--- config.mk ---
export PLATFORM = asap7
export DESIGN_NAME = uart_tx_ctrl
export DESIGN_NICKNAME = d
export VERILOG_FILES = /design/src/rtl/uart_pkg.sv /design/src/rtl/uart_baud_gen.sv /design/src/rtl/uart_tx_ctrl.sv
export SDC_FILE = /design/constraint.sdc
export NUM_CORES = 1
export LEC_CHECK = 0
export BUFFER_PORTS_ARGS = -buffer_cell BUFx2_ASAP7_75t_R
export CAP_MARGIN = 20
export CORE_MARGIN = 1.5
export CORE_UTILIZATION = 56
export CORNER = BC
export DETAILED_ROUTE_END_ITERATION = 16
export MAX_ROUTING_LAYER = M5
export PLACE_DENSITY = 0.87
export SYNTH_ARGS = -nofsm -noshare
export SYNTH_HDL_FRONTEND = slang
export SYNTH_SLANG_ARGS = --single-unit
--- constraint.sdc ---
# times in ps, capacitances in fF
create_clock -name clk -period 540 [get_ports clk]
set_input_delay 54 -clock clk [delete_from_list [all_inputs] [get_ports clk]]
set_output_delay 54 -clock clk [all_outputs]
set_load 0.5 [all_outputs]
--- src/rtl/uart_pkg.sv ---
// Shared UART types and constants: transmit FSM state encoding, data width
// and the default baud divisor.
package uart_pkg;

    localparam int UART_DATA_W      = 8;
    localparam int DEFAULT_BAUD_DIV = 868;

    typedef enum logic [2:0] {
        IDLE,
        FETCH,
        LATCH,
        START,
        DATA,
        PARITY,
        STOP
    } tx_state_e;

endpackage

--- src/rtl/uart_baud_gen.sv ---
// Bit-period timer: counts 0..BAUD_DIV-1 and flags the last cycle of each bit
// (bit_tick) and the cycle just before it (pre_tick). clear restarts a period.
module uart_baud_gen
    import uart_pkg::*;
#(
    parameter int BAUD_DIV = DEFAULT_BAUD_DIV
) (
    input  logic clk,
    input  logic rst,
    input  logic clear,
    output logic bit_tick,
    output logic pre_tick
);

    localparam int CNT_W = $clog2(BAUD_DIV);
    localparam logic [CNT_W-1:0] LAST = CNT_W'(BAUD_DIV - 1);
    localparam logic [CNT_W-1:0] PRE  = CNT_W'(BAUD_DIV - 2);

    logic [CNT_W-1:0] cnt;

    // NOTE: sequential state is only ever assigned with <= so every flop
    // samples the pre-edge values of its neighbours.
    always_ff @(posedge clk) begin
        if (rst || clear) begin
            cnt <= '0;
        end else if (cnt == LAST) begin
            cnt <= '0;
        end else begin
            cnt <= cnt + CNT_W'(1);
        end
    end

    assign bit_tick = (cnt == LAST);
    assign pre_tick = (cnt == PRE);

endmodule

--- src/rtl/uart_tx_ctrl.sv ---
// UART transmit sequencer: pops the TX FIFO and serialises start, 8 data bits
// LSB-first, optional even parity (`UART_PARITY_EN) and STOP_BITS stop bits.
module uart_tx_ctrl
    import uart_pkg::*;
#(
    parameter int BAUD_DIV  = DEFAULT_BAUD_DIV,
    parameter int STOP_BITS = 1
) (
    input  logic                   clk,
    input  logic                   rst,
    input  logic                   tx_en,
    input  logic                   fifo_empty,
    input  logic [UART_DATA_W-1:0] fifo_data,
    output logic                   fifo_rd_en,
    output logic                   tx,
    output logic                   tx_busy,
    output logic                   tx_done
);

    localparam logic [2:0] LAST_DATA = 3'(UART_DATA_W - 1);
    localparam logic [2:0] LAST_STOP = 3'(STOP_BITS - 1);

    tx_state_e              state, state_d;
    logic [UART_DATA_W-1:0] shift_q, shift_d;
    logic [2:0]             bit_idx, bit_idx_d;
    logic                   tx_d;
    logic                   done_d;
    logic                   bit_tick;
    logic                   pre_tick;

    // Restarting the timer in LATCH makes the start bit exactly one period.
    uart_baud_gen #(
        .BAUD_DIV (BAUD_DIV)
    ) u_baud_gen (
        .clk      (clk),
        .rst      (rst),
        .clear    (state == LATCH),
        .bit_tick (bit_tick),
        .pre_tick (pre_tick)
    );

`ifdef UART_PARITY_EN
    logic parity_q;

    // NOTE: a pure data register captured before use needs no reset.
    always_ff @(posedge clk) begin
        if (state == LATCH) begin
            parity_q <= ^fifo_data;
        end
    end
`endif

    // NOTE: every variable gets a default first so no path infers a latch.
    always_comb begin
        state_d   = state;
        shift_d   = shift_q;
        bit_idx_d = bit_idx;
        done_d    = 1'b0;
        case (state)
            IDLE: begin
                if (tx_en && !fifo_empty) state_d = FETCH;
            end
            FETCH: state_d = LATCH;
            LATCH: begin
                shift_d   = fifo_data;
                bit_idx_d = '0;
                state_d   = START;
            end
            START: begin
                if (bit_tick) state_d = DATA;
            end
            DATA: begin
                if (bit_tick) begin
                    if (bit_idx == LAST_DATA) begin
                        bit_idx_d = '0;
`ifdef UART_PARITY_EN
                        state_d   = PARITY;
`else
                        state_d   = STOP;
`endif
                    end else begin
                        bit_idx_d = bit_idx + 3'd1;
                        shift_d   = shift_q >> 1;
                    end
                end
            end
`ifdef UART_PARITY_EN
            PARITY: begin
                if (bit_tick) state_d = STOP;
            end
`endif
            STOP: begin
                // tx_done is registered, so it is set one cycle ahead of the frame end.
                if (pre_tick && bit_idx == LAST_STOP) done_d = 1'b1;
                if (bit_tick) begin
                    if (bit_idx == LAST_STOP) begin
                        bit_idx_d = '0;
                        state_d   = (tx_en && !fifo_empty) ? FETCH : IDLE;
                    end else begin
                        bit_idx_d = bit_idx + 3'd1;
                    end
                end
            end
            default: state_d = IDLE;
        endcase

        // Line level is decoded from the next state so tx itself is a flop.
        case (state_d)
            START:   tx_d = 1'b0;
            DATA:    tx_d = shift_d[0];
`ifdef UART_PARITY_EN
            PARITY:  tx_d = parity_q;
`endif
            default: tx_d = 1'b1;
        endcase
    end

    always_ff @(posedge clk) begin
        if (rst) begin
            state      <= IDLE;
            shift_q    <= '0;
            bit_idx    <= '0;
            tx         <= 1'b1;
            fifo_rd_en <= 1'b0;
            tx_busy    <= 1'b0;
            tx_done    <= 1'b0;
        end else begin
            state      <= state_d;
            shift_q    <= shift_d;
            bit_idx    <= bit_idx_d;
            tx         <= tx_d;
            fifo_rd_en <= (state_d == FETCH);
            tx_busy    <= (state_d != IDLE);
            tx_done    <= done_d;
        end
    end

endmodule
# ---- After elaboration in Yosys (flattened, before gate mapping)
# Index checks and enable logic that the tools add are counted.
dict set report word_totals {
  reg_bits 28
  inputBits 12
  output_inout_bits 4
  wordCells 57
}
dict set report classes {
  addsub 2
  n_eq_ne 14
  n_mux 18
  n_bitwise 1
  reduce_logical 13
}
# cell count
set op_table {}
lappend op_table {{$mux 3} 10}
lappend op_table {{$eq 10x10->1 const B} 2}
lappend op_table {{$pmux 3 s6} 1}
lappend op_table {{$mux 8} 2}
lappend op_table {{$pmux 8 s2} 1}
lappend op_table {{$eq 3x3->1 const B} 4}
lappend op_table {{$add 10x1->10 const B} 1}
lappend op_table {{$eq 3x2->1 const B} 3}
lappend op_table {{$pmux 3 s3} 1}
lappend op_table {{$eq 3x1->1 const B} 2}
lappend op_table {{$logic_not 3->1} 2}
lappend op_table {{$ne 2x2->1 const B} 3}
lappend op_table {{$reduce_and 3->1} 2}
lappend op_table {{$reduce_bool 3->1} 2}
lappend op_table {{$reduce_or 2->1} 2}
lappend op_table {{$add 3x1->3 const B} 1}
lappend op_table {{$logic_and 1x1->1} 2}
lappend op_table {{$mux 1} 2}
lappend op_table {{$pmux 1 s2} 1}
lappend op_table {{$reduce_bool 2->1} 1}
lappend op_table {{$logic_not 1->1} 1}
lappend op_table {{$logic_or 1x1->1} 1}
lappend op_table {{$not 1->1} 1}

# ---- Longest topological paths before layout
# Gate-level depths: netlist (run 1).
dict set report logic_depth {
  word_depth 8
  depth_mapped 8
  ltp_nobuf 6
}

# ---- Cells and area by module
# From an unflattened synthesis (run 1), not the netlist that was laid out.
dict set report hier_totals {
  hier_cells 155
  hier_area_um2 20.470
}
# module instances cells_each area_each_um2 seq_area_each_um2
set by_module_without_submodules {}
lappend by_module_without_submodules {uart_tx_ctrl 1 110 13.836 5.249}
lappend by_module_without_submodules {uart_baud_gen 1 45 6.634 2.916}

# ---- Worst setup path before layout (run 1)
# OpenSTA, ideal clock, no wires.
dict set report synth_path {
  kind {flip-flop to flip-flop}
  from {reg u_baud_gen.cnt[1]}
  to {reg u_baud_gen.cnt[8]}
  setup_time_ps 15.0
  arrival_ps 198.2
  required_ps 525.0
  path_slack_ps 326.8
  stages_incl_launch_ff 7
  n_path_buf 0
  synth_period_minus_slack_ps 213.2
  path_cell_list {DFFHQNx1 -> OR3x1 -> OR2x2 -> OR3x1 -> OR3x2 -> XOR2x2 -> AND2x2}
}
dict set report synth_between {
  elab_chain_cells 2
  word_cells_on_any_way 3
  classes_between {1 x add/sub; 1 x eq/ne; 1 x reduce/logical}
}
# element line
set synth_rtl {}
lappend synth_rtl {{start: declaration} uart_baud_gen.sv:19} ;# logic [CNT_W-1:0] cnt;
lappend synth_rtl {{start signal: assignment} uart_baud_gen.sv:29} ;# cnt <= cnt + CNT_W'(1);
lappend synth_rtl {{parallel branches: the longest is 2 deep, another holds $add 10x1->10} -}
# Parallel ways; which one is timed is not known.
# A chain may end at the register's enable or synchronous reset.

# ---- Final worst setup path (run 1)
dict set report layout_path {
  from {reg u_baud_gen.cnt[0]}
  to {reg u_baud_gen.cnt[8]}
}
# Same word-level chain as after synthesis.

==> results of run 1 <==
[worst reg2reg max path, delay by kind of cell, from the launching register on]
kind	cells	stage delay (ps)
flip-flops	1	58
XOR/XNOR	1	27
AND/OR/NAND/NOR	5	133
[where the power goes]
part	internal [uW]	total, uW	switching, uW	leakage [uW]
registers	85.0	89.7	4.73	0.00455
clock network	12.1	35.1	23.0	0.000217
logic	15.1	29.5	14.5	0.00982
[metal layers]
| layer | GRT usage (%) | vias up | part of all wire [%] | wire, um |
|---|---|---|---|---|
| M1 | - | 617 | - | - |
| M3 | 11.1 | 64 | 52 | 184 |
| M2 | 10.3 | 788 | 38 | 134 |
| M6 | - | 0 | 0 | 0 |
| M4 | 1.14 | 15 | 6.2 | 22 |
| M7 | - | - | 0 | 0 |
| M5 | 1.87 | 0 | 3.7 | 13 |
[state kept, by name (all words and copies together), names as in the netlist]
register        count
bit_idx             3
fifo_rd_en          1
shift_q             8
state               3
tx                  1
tx_busy             1
tx_done             1
u_baud_gen.cnt     10
[logic make-up (layout without fill, tap and decap cells)]
| group | Yosys count | count (layout) |
|---|---|---|
| compound gates | 28 | 28 |
| xor+xnor | 2 | 2 |
| flops | 28 | 28 |
| buf+inv | 28 | 40 |
| simple gates | 88 | 88 |
[worst max-delay path by stage]
stage / start / slack (ps) / to / cells after the start
final: u_baud_gen.cnt[0] / 315 / u_baud_gen.cnt[8] / 6
after detailed placement: state[1] / 315 / fifo_rd_en / 6
after CTS: u_baud_gen.cnt[0] / 316 / u_baud_gen.cnt[8] / 6
after floorplan: u_baud_gen.cnt[1] / 327 / u_baud_gen.cnt[8] / 6
after global placement: state[1] / 317 / fifo_rd_en / 6
after global routing: u_baud_gen.cnt[0] / 310 / u_baud_gen.cnt[8] / 6
[cell usage in the layout (no fill, tap or decap), types with 3 or more instances in the layout]
master	n
DFFHQNx1	28
INVx1	21
BUFx2	18
OA21x2	17
NAND2x1	16
AND3x1	16
NOR2x1	14
OR3x1	9
AND2x2	9
AND4x1	5
OR2x2	4
AND5x1	4
OR4x1	3
AOI21x1	3
[through the flow]
stage,setup slack (ps),hold slack [ps],std cells
2_1_floorplan,327,46.8,174
3_3_place_gp,317,47.4,226
3_5_place_dp,315,48.2,226
4_1_cts,316,35.0,230
5_1_grt,310,36.7,230
6_report,315,36.1,230
[final cells by class]
cell class	instances	area (um2)
Fill cell	186	12.9
Timing Repair Buffer	15	1.09
Clock buffer	4	0.335
Multi-Input combinational cell	118	11.5
Tap cell	44	1.28
Sequential cell	28	8.16
Inverter	21	0.919
==> flow_summary.ini, run 1 <==
[floorplan]
die-area_um2 = 84.0
core-area_um2 = 36.2
die_h_um = 9.17
initial_core_util_pct = 58.8
die_x_um = 9.17
rows = 22
boundaryPins = 16

[critical_path]
reg2reg_from = u_baud_gen.cnt[0]
start_kind = register
critical_path_peak_fanout = 7
r2r_slack_ps = 315
ff2ff_path_depth = 6
r2r-end = u_baud_gen.cnt[8]
path_cells = OR3x1, OR2x2, OR3x1, OR3x2, XOR2x2, AND2x2
end_kind = register
cp.required_ps = 571
cp_common_cell = OR3x1
critical_path_class = reg2reg
cp.buffers_inverters = 0
cp_top_family = simple AND/OR/NAND/NOR gates
max_stage_delay_ps = 58
cpMaxStageDelayCell = DFFHQNx1
cp_data_arrival_time_ps = 256

[synthesis]
synth_ff_type = DFFHQNx1
synthSimpleGateAreaFrac_pct = 38.1
yosysMostFrequentCell = DFFHQNx1
synth_top_area_share_pct = 38.3
syn_inst = 174
ys_types = 27
synth_comb_area_leader = simple AND/OR/NAND/NOR gates
synth_xor_area_share_pct = 1.51
yosysWarningCount = 1
synth_area_per_cell_um2 = 0.122
syn_area_um2 = 21.3
synthAdderAreaFrac_pct = 0
ys_seq_area_share_pct = 38.3
synthTopCellsByCount = DFFHQNx1, INVx1, OA21x2
synthArstFlopShare_pct = 0
synth_nets = 186
synth-compound-area-share_pct = 14.6
yosysTopAreaCell = DFFHQNx1
ys_seq_elements = 28
yosys-top-cells-area = DFFHQNx1, OA21x2, AND3x1, NAND2x1, NOR2x1

[timing]
period_share_pct = 41.8
slew_violations = 0
setup_viol = 0
max_freq_mhz = 4430
hold_violations = 0
max_slew.worst_pin.slew_ps = 76.2
rsz0062_at_grt = false
finalSetupTns_ps = 0
slew_headroom_pct = 76.2
min_period_ps = 225
fin_skew_ps = 3.27

[finish]
fin_util_pct = 64.4
num-nets-final = 199
drive_above_1_share_pct = 31.7
area_growth_pct = 9.58
fin_area_um2 = 23.3
n_antenna_cell = 0

[pwr]
leakage_uw = 0.0146
power_density_mw_per_mm2 = 6610
max-vdd-ir-drop_mv = 1.81
power_uw = 154

[status]
status = finished, final reports clean

[route]
antenna_left = 0
routedWlPerCell_um = 1.54
firstDrtPassIters = 2
drc = 0
drt_iter0_drc = 12
via_per_inst = 6.45
vias = 1484
routed_wirelength_um = 355

[clock_tree]
numCtsBuffers = 3
cts-root-buf = BUFx2
ctsHoldBuffers = 0
clkSinkCount = 28
cts_setup_buffers = 0
insertion_delay_ps = 38
cts-resized-gates = 0
clkTransAtPathRegs_ps = 34
cts_tree = built
h-tree-depth = 1
clk_path_buf_depth = 2

[place]
gp_congestion = 0.525
port_buffers = 15
dp_hpwl_um = 281
place_area_um2 = 23.0

[grt]
grtUsageTotal_pct = 6.62
overflow = 0
grt_pass1_wl_um = 583
grt_pass1_vias = 1391
grt_max_degree = 16

[hold_path]
min_path_cells = 2
min_from = rst
worstHoldEndpoint = tx_busy
hp-class = in2reg

[run]
cap_viol_max_count = 0
(Power assumes the default switching activity.)
==> inputs of run 2 (changes only) <==
--- a/config.mk
+++ b/config.mk
@@ -8,11 +8,11 @@
 export BUFFER_PORTS_ARGS = -buffer_cell BUFx2_ASAP7_75t_R
 export CAP_MARGIN = 20
 export CORE_MARGIN = 1.5
-export CORE_UTILIZATION = 56
+export CORE_UTILIZATION = 53
 export CORNER = BC
 export DETAILED_ROUTE_END_ITERATION = 16
 export MAX_ROUTING_LAYER = M5
-export PLACE_DENSITY = 0.87
+export PLACE_DENSITY = 0.86
 export SYNTH_ARGS = -nofsm -noshare
 export SYNTH_HDL_FRONTEND = slang
 export SYNTH_SLANG_ARGS = --single-unit
==> constraint.sdc (replaced) <==
# times in ps, capacitances in fF
create_clock -name clk -period 185 [get_ports clk]
set_input_delay 18.5 -clock clk [delete_from_list [all_inputs] [get_ports clk]]
set_output_delay 18.5 -clock clk [all_outputs]
set_load 0.5 [all_outputs]
==> run 2 against run 1 <==
  * The run now ends with negative setup slack unresolved
  * Setup slack worse by 330 ps
  * Clock skew increased by 1.2 ps
  * Total power rose to 3.1 times the previous value
  * Clock power grew to 3.0 times the previous value
  * Maximum frequency grew 12%
  * Core utilization increased by 4.6 points
  * Non-clock buffer count grew 38
  * Die area grew 3.8%
  * Sequential share of layout area decreased by 4.7 points
  * Sequential power grew to 2.9 times the previous value
  * Critical path depth is 1 higher
  * Largest cell class unchanged
==> flow_summary.ini, run 2 (synthesized netlist as in run 1, its figures left out) <==
[route]
firstDrtPassIters = 2
via_per_inst = 6.27
drc = 0
antenna_left = 0
m2_length_um = 146
vias = 1693
drt_iter0_drc = 49
top_layer = M5
routed_wirelength_um = 434
wl_m4_um = 32
dr_wl_m3_um = 240
routedWlPerCell_um = 1.61

[timing]
slew_headroom_pct = 82.8
max_freq_mhz = 4950
min_period_ps = 202
setup_viol = 20
finalSetupTns_ps = -206
rsz0062_at_grt = true
slew_violations = 0
period_share_pct = 109
hold_violations = 0
worst_slack_ps = -17.0
max_slew.worst_pin.slew_ps = 55.1
fin_skew_ps = 4.48
hold_slack_ps = 5.67

[run]
cap_viol_max_count = 0

[critical_path]
cp.required_ps = 216
end_kind = register
critical_path_peak_fanout = 6
start_kind = register
cp_data_arrival_time_ps = 233
critical_path_class = reg2reg

[pwr]
power_uw = 485
p_int_uw = 351
p_switching_uw = 134
power_density_mw_per_mm2 = 17900
pwr-share-clk_pct = 21.5
max-vdd-ir-drop_mv = 5.71
leakage_uw = 0.0198
p_seq_share_pct = 52.7
sw_frac_of_total_pct = 27.7
combPwrFrac_pct = 25.8

[clock_tree]
clk_path_buf_depth = 2
cts_tree = built
numCtsBuffers = 3
h-tree-depth = 1
insertion_delay_ps = 39
cts-root-buf = BUFx2
clkSinkCount = 28
ctsHoldBuffers = 0
clkTransAtPathRegs_ps = 34

[floorplan]
rows = 23
initial_core_util_pct = 54.3
die-area_um2 = 87.2
die_x_um = 9.34
boundaryPins = 16
core-area_um2 = 39.2
die_h_um = 9.34

[finish]
reg.largest.list = u_baud_gen.cnt: 10 flops, shift_q: 8 flops
num-nets-final = 237
drive_above_1_share_pct = 46.0
layout_commonest_cell = BUFx3
largest_reg_flops = 10
area_growth_pct = 27.1
fin_util_pct = 69.0
final_cell_mix = BUFx3, DFFHQNx1, INVx1
n_antenna_cell = 0
final_cells = 270
largest-register = u_baud_gen.cnt
fillers = 195

[hold_path]
hp-class = in2reg

[grt]
grt_pass1_vias = 1697
overflow = 0
grt_max_degree = 16
grt_pass1_wl_um = 711
grtUsageTotal_pct = 8.18

[place]
place_inst = 256
port_buffers = 15
gp_congestion = 0.565
dp_hpwl_um = 332

[status]
violations = negative setup slack
status = finished with violations
run 2: changes by cell type in the layout (fill, tap and decap cells not counted):
cell      before  now
AND4x1         5    4
AND4x2         0    1
AND5x1         4    3
AND5x2         0    1
AO21x1         1    0
AO21x2         0    1
BUFx3          0   37
BUFx6f         0    1
DFFHQNx1      28   26
DFFHQNx2       0    2
NAND2x1       16   15
NAND2x2        0    1
run 2: path summary, 6_finish.rpt:
| kind | cells past startpoint | end | startpoint | slack (ps) |
|---|---|---|---|---|
| worst max-delay path | 7 | tx | u_baud_gen.cnt[1] | -17 |
| worst min-delay path | 3 | shift_q[7] | fifo_data[7] | 6 |
| worst max register to register | 7 | tx | u_baud_gen.cnt[1] | -17 |
| worst min register to register | 2 | shift_q[5] | shift_q[5] | 51 |
run 2: layer usage:
layer	global-route usage (%)	vias up
M7	-	-
M6	-	0
M5	2.27	0
M4	1.58	15
M3	14.9	106
M2	11.3	879
M1	-	693
run 2: per-stage QoR:
step | area (um2) | worst slack (ps)
6_report | 27.1 | -17.0
4_1_cts | 26.8 | -13.3
3_5_place_dp | 25.7 | -17.9
3_3_place_gp | 25.7 | -13.5
5_1_grt | 27.1 | -18.9
2_1_floorplan | 21.4 | -19.0
run 2: power groups by stage:
stage                     Clock [uW]  Combinational, uW  Sequential (uW)
final                            104                125              256
after detailed placement           0                109              266
after global routing             111                129              256
after global placement             0                107              266
after CTS                        104                121              255
after floorplan                    0               82.7              266
run 2: layout make-up:
| class | count | area (um2) | area share, % |
|---|---|---|---|
| Timing Repair Buffer | 53 | 4.48 | 16.5 |
| Tap cell | 46 | 1.34 | 4.95 |
| Clock buffer | 4 | 0.335 | 1.24 |
| Sequential cell | 28 | 8.19 | 30.3 |
| Multi-Input combinational cell | 118 | 11.8 | 43.6 |
| Inverter | 21 | 0.919 | 3.39 |
run 2: worst max-delay path, stage by stage, from the launching register on:
cell and delay, ps:
DFFHQNx2 50, BUFx3 17, NOR2x1 7, AND4x2 33
AND5x1 32, OR3x1 20, OR2x2 18, OA21x2 14
run 2: repair_timing:
item,4_1_cts,5_1_grt
endpoints found under the setup margin,14,20
endpoints found under the hold margin,0,0
setup buffers,7,3
pin swaps,16,8
resized for setup,1,0
==> inputs of run 3 (changes only) <==
--- a/config.mk
+++ b/config.mk
@@ -10,6 +10,7 @@
 export CORE_MARGIN = 1.5
 export CORE_UTILIZATION = 53
 export CORNER = BC
+export CTS_BUF_LIST = BUFx16f_ASAP7_75t_R
 export DETAILED_ROUTE_END_ITERATION = 16
 export MAX_ROUTING_LAYER = M5
 export PLACE_DENSITY = 0.86
==> run 3 against run 2 <==
  * Critical path depth did not move
  * Critical path type unchanged
  * Die area unchanged
  * Largest cell class unchanged
  * The run still ends with negative setup slack unresolved
  * Hold slack improved by 11 ps
==> flow_summary.ini, run 3 (synthesized netlist as in run 1, its figures left out) <==
[status]
status = finished with violations
violations = negative setup slack

[floorplan]
boundaryPins = 16
die_x_um = 9.34
die-area_um2 = 87.2
rows = 23
die_h_um = 9.34
initial_core_util_pct = 54.3
core-area_um2 = 39.2

[route]
routed_wirelength_um = 460
antenna_left = 0
firstDrtPassIters = 4
top_layer = M5
drc = 0
routedWlPerCell_um = 1.72
m2_length_um = 151
dr_wl_m3_um = 259
drt_iter0_drc = 36
vias = 1729
wl_m4_um = 34
via_per_inst = 6.45

[critical_path]
max_stage_delay_ps = 46
ff2ff_path_depth = 7
end_kind = register
path_cells = BUFx3, NOR2x1, AND4x2, AND5x1, OR4x1, AND2x2, AND2x2
cpMaxStageDelayCell = DFFHQNx2
cp.required_ps = 207
critical_path_class = reg2reg
critical_path_peak_fanout = 6
cp_common_cell = AND2x2
start_kind = register
cp_data_arrival_time_ps = 221

[place]
gp_congestion = 0.565
place_ws_ps = -17.9
dp_hpwl_um = 332
port_buffers = 15
place_inst = 256

[grt]
grt_max_degree = 16
grt_pass1_vias = 1714
grt_pass1_wl_um = 746
grtUsageTotal_pct = 8.59
overflow = 0

[timing]
worst_slack_ps = -13.9
rsz0062_at_grt = true
hold_violations = 0
finalSetupTns_ps = -111
period_share_pct = 107
min_period_ps = 199
hold_slack_ps = 16.4
slew_headroom_pct = 83.1
setup_viol = 16
slew_violations = 0
max_freq_mhz = 5030
max_slew.worst_pin.slew_ps = 54.1
fin_skew_ps = 1.94

[finish]
n_antenna_cell = 0
final_cell_mix = BUFx3, DFFHQNx1, INVx1
largest-register = u_baud_gen.cnt
num-nets-final = 235
drive_above_1_share_pct = 45.5
largest_reg_flops = 10
reg.largest.list = u_baud_gen.cnt: 10 flops, shift_q: 8 flops
final_cells = 268
layout_commonest_cell = BUFx3
area_growth_pct = 28.7

[pwr]
power_uw = 612
leakage_uw = 0.0204
max-vdd-ir-drop_mv = 8.55
power_density_mw_per_mm2 = 22300

[clock_tree]
ctsHoldBuffers = 0
cts-root-buf = BUFx16f
clkTransAtPathRegs_ps = 10
numCtsBuffers = 3
h-tree-depth = 1
clk_path_buf_depth = 2
insertion_delay_ps = 30
clkSinkCount = 28
cts_tree = built

[hold_path]
hp-class = in2reg
min_path_cells = 3

[run]
cap_viol_max_count = 0
-- run 3: worst paths after layout --
kind	end	slack (ps)	startpoint
setup / recovery	fifo_rd_en	-14	u_baud_gen.cnt[1]
hold / removal	tx_busy	16	rst
setup reg to reg	fifo_rd_en	-14	u_baud_gen.cnt[1]
hold reg to reg	shift_q[6]	49	shift_q[6]
-- run 3: area by class of cell --
cell class | count | area (um2)
Clock buffer | 3 | 0.962
Fill cell | 197 | 11.8
Sequential cell | 28 | 8.19
Clock inverter | 1 | 0.0583
Tap cell | 46 | 1.34
Multi-Input combinational cell | 118 | 11.6
Timing Repair Buffer | 51 | 4.30
Inverter | 21 | 0.919
-- run 3: report_power, final --
part,switching (uW),total [uW],internal (uW)
Combinational,56.9,121,64.2
Sequential,7.48,258,251
Clock,82.0,232,150
Total,146,612,465
-- run 3: metrics by stage --
step                cell area, um2  utilization, %
finish                        27.4            69.9
global route                  27.4            69.9
CTS                           27.1            69.2
detailed placement            25.7            65.5
global placement              25.7            65.5
floorplan                     21.4               -
-- run 3: what timing repair did --
item	4_1_cts	5_1_grt
hold endpoints to repair	0	0
setup buffers	5	3
endpoints found under the setup margin	12	20
pin swaps	10	11
cloned	0	0
resized for setup	0	1
-- run 3: critical path: cells and delay by family, from the launching register on --
family,cells,cell delay (ps)
buf+inv,1,18
flops,1,46
simple gates,6,125
-- run 3: layer usage --
layer | vias up | track usage (%)
M7 | - | -
M3 | 110 | 16.1
M4 | 12 | 1.44
M6 | 0 | -
M2 | 918 | 11.7
M1 | 689 | -
M5 | 0 | 2.27
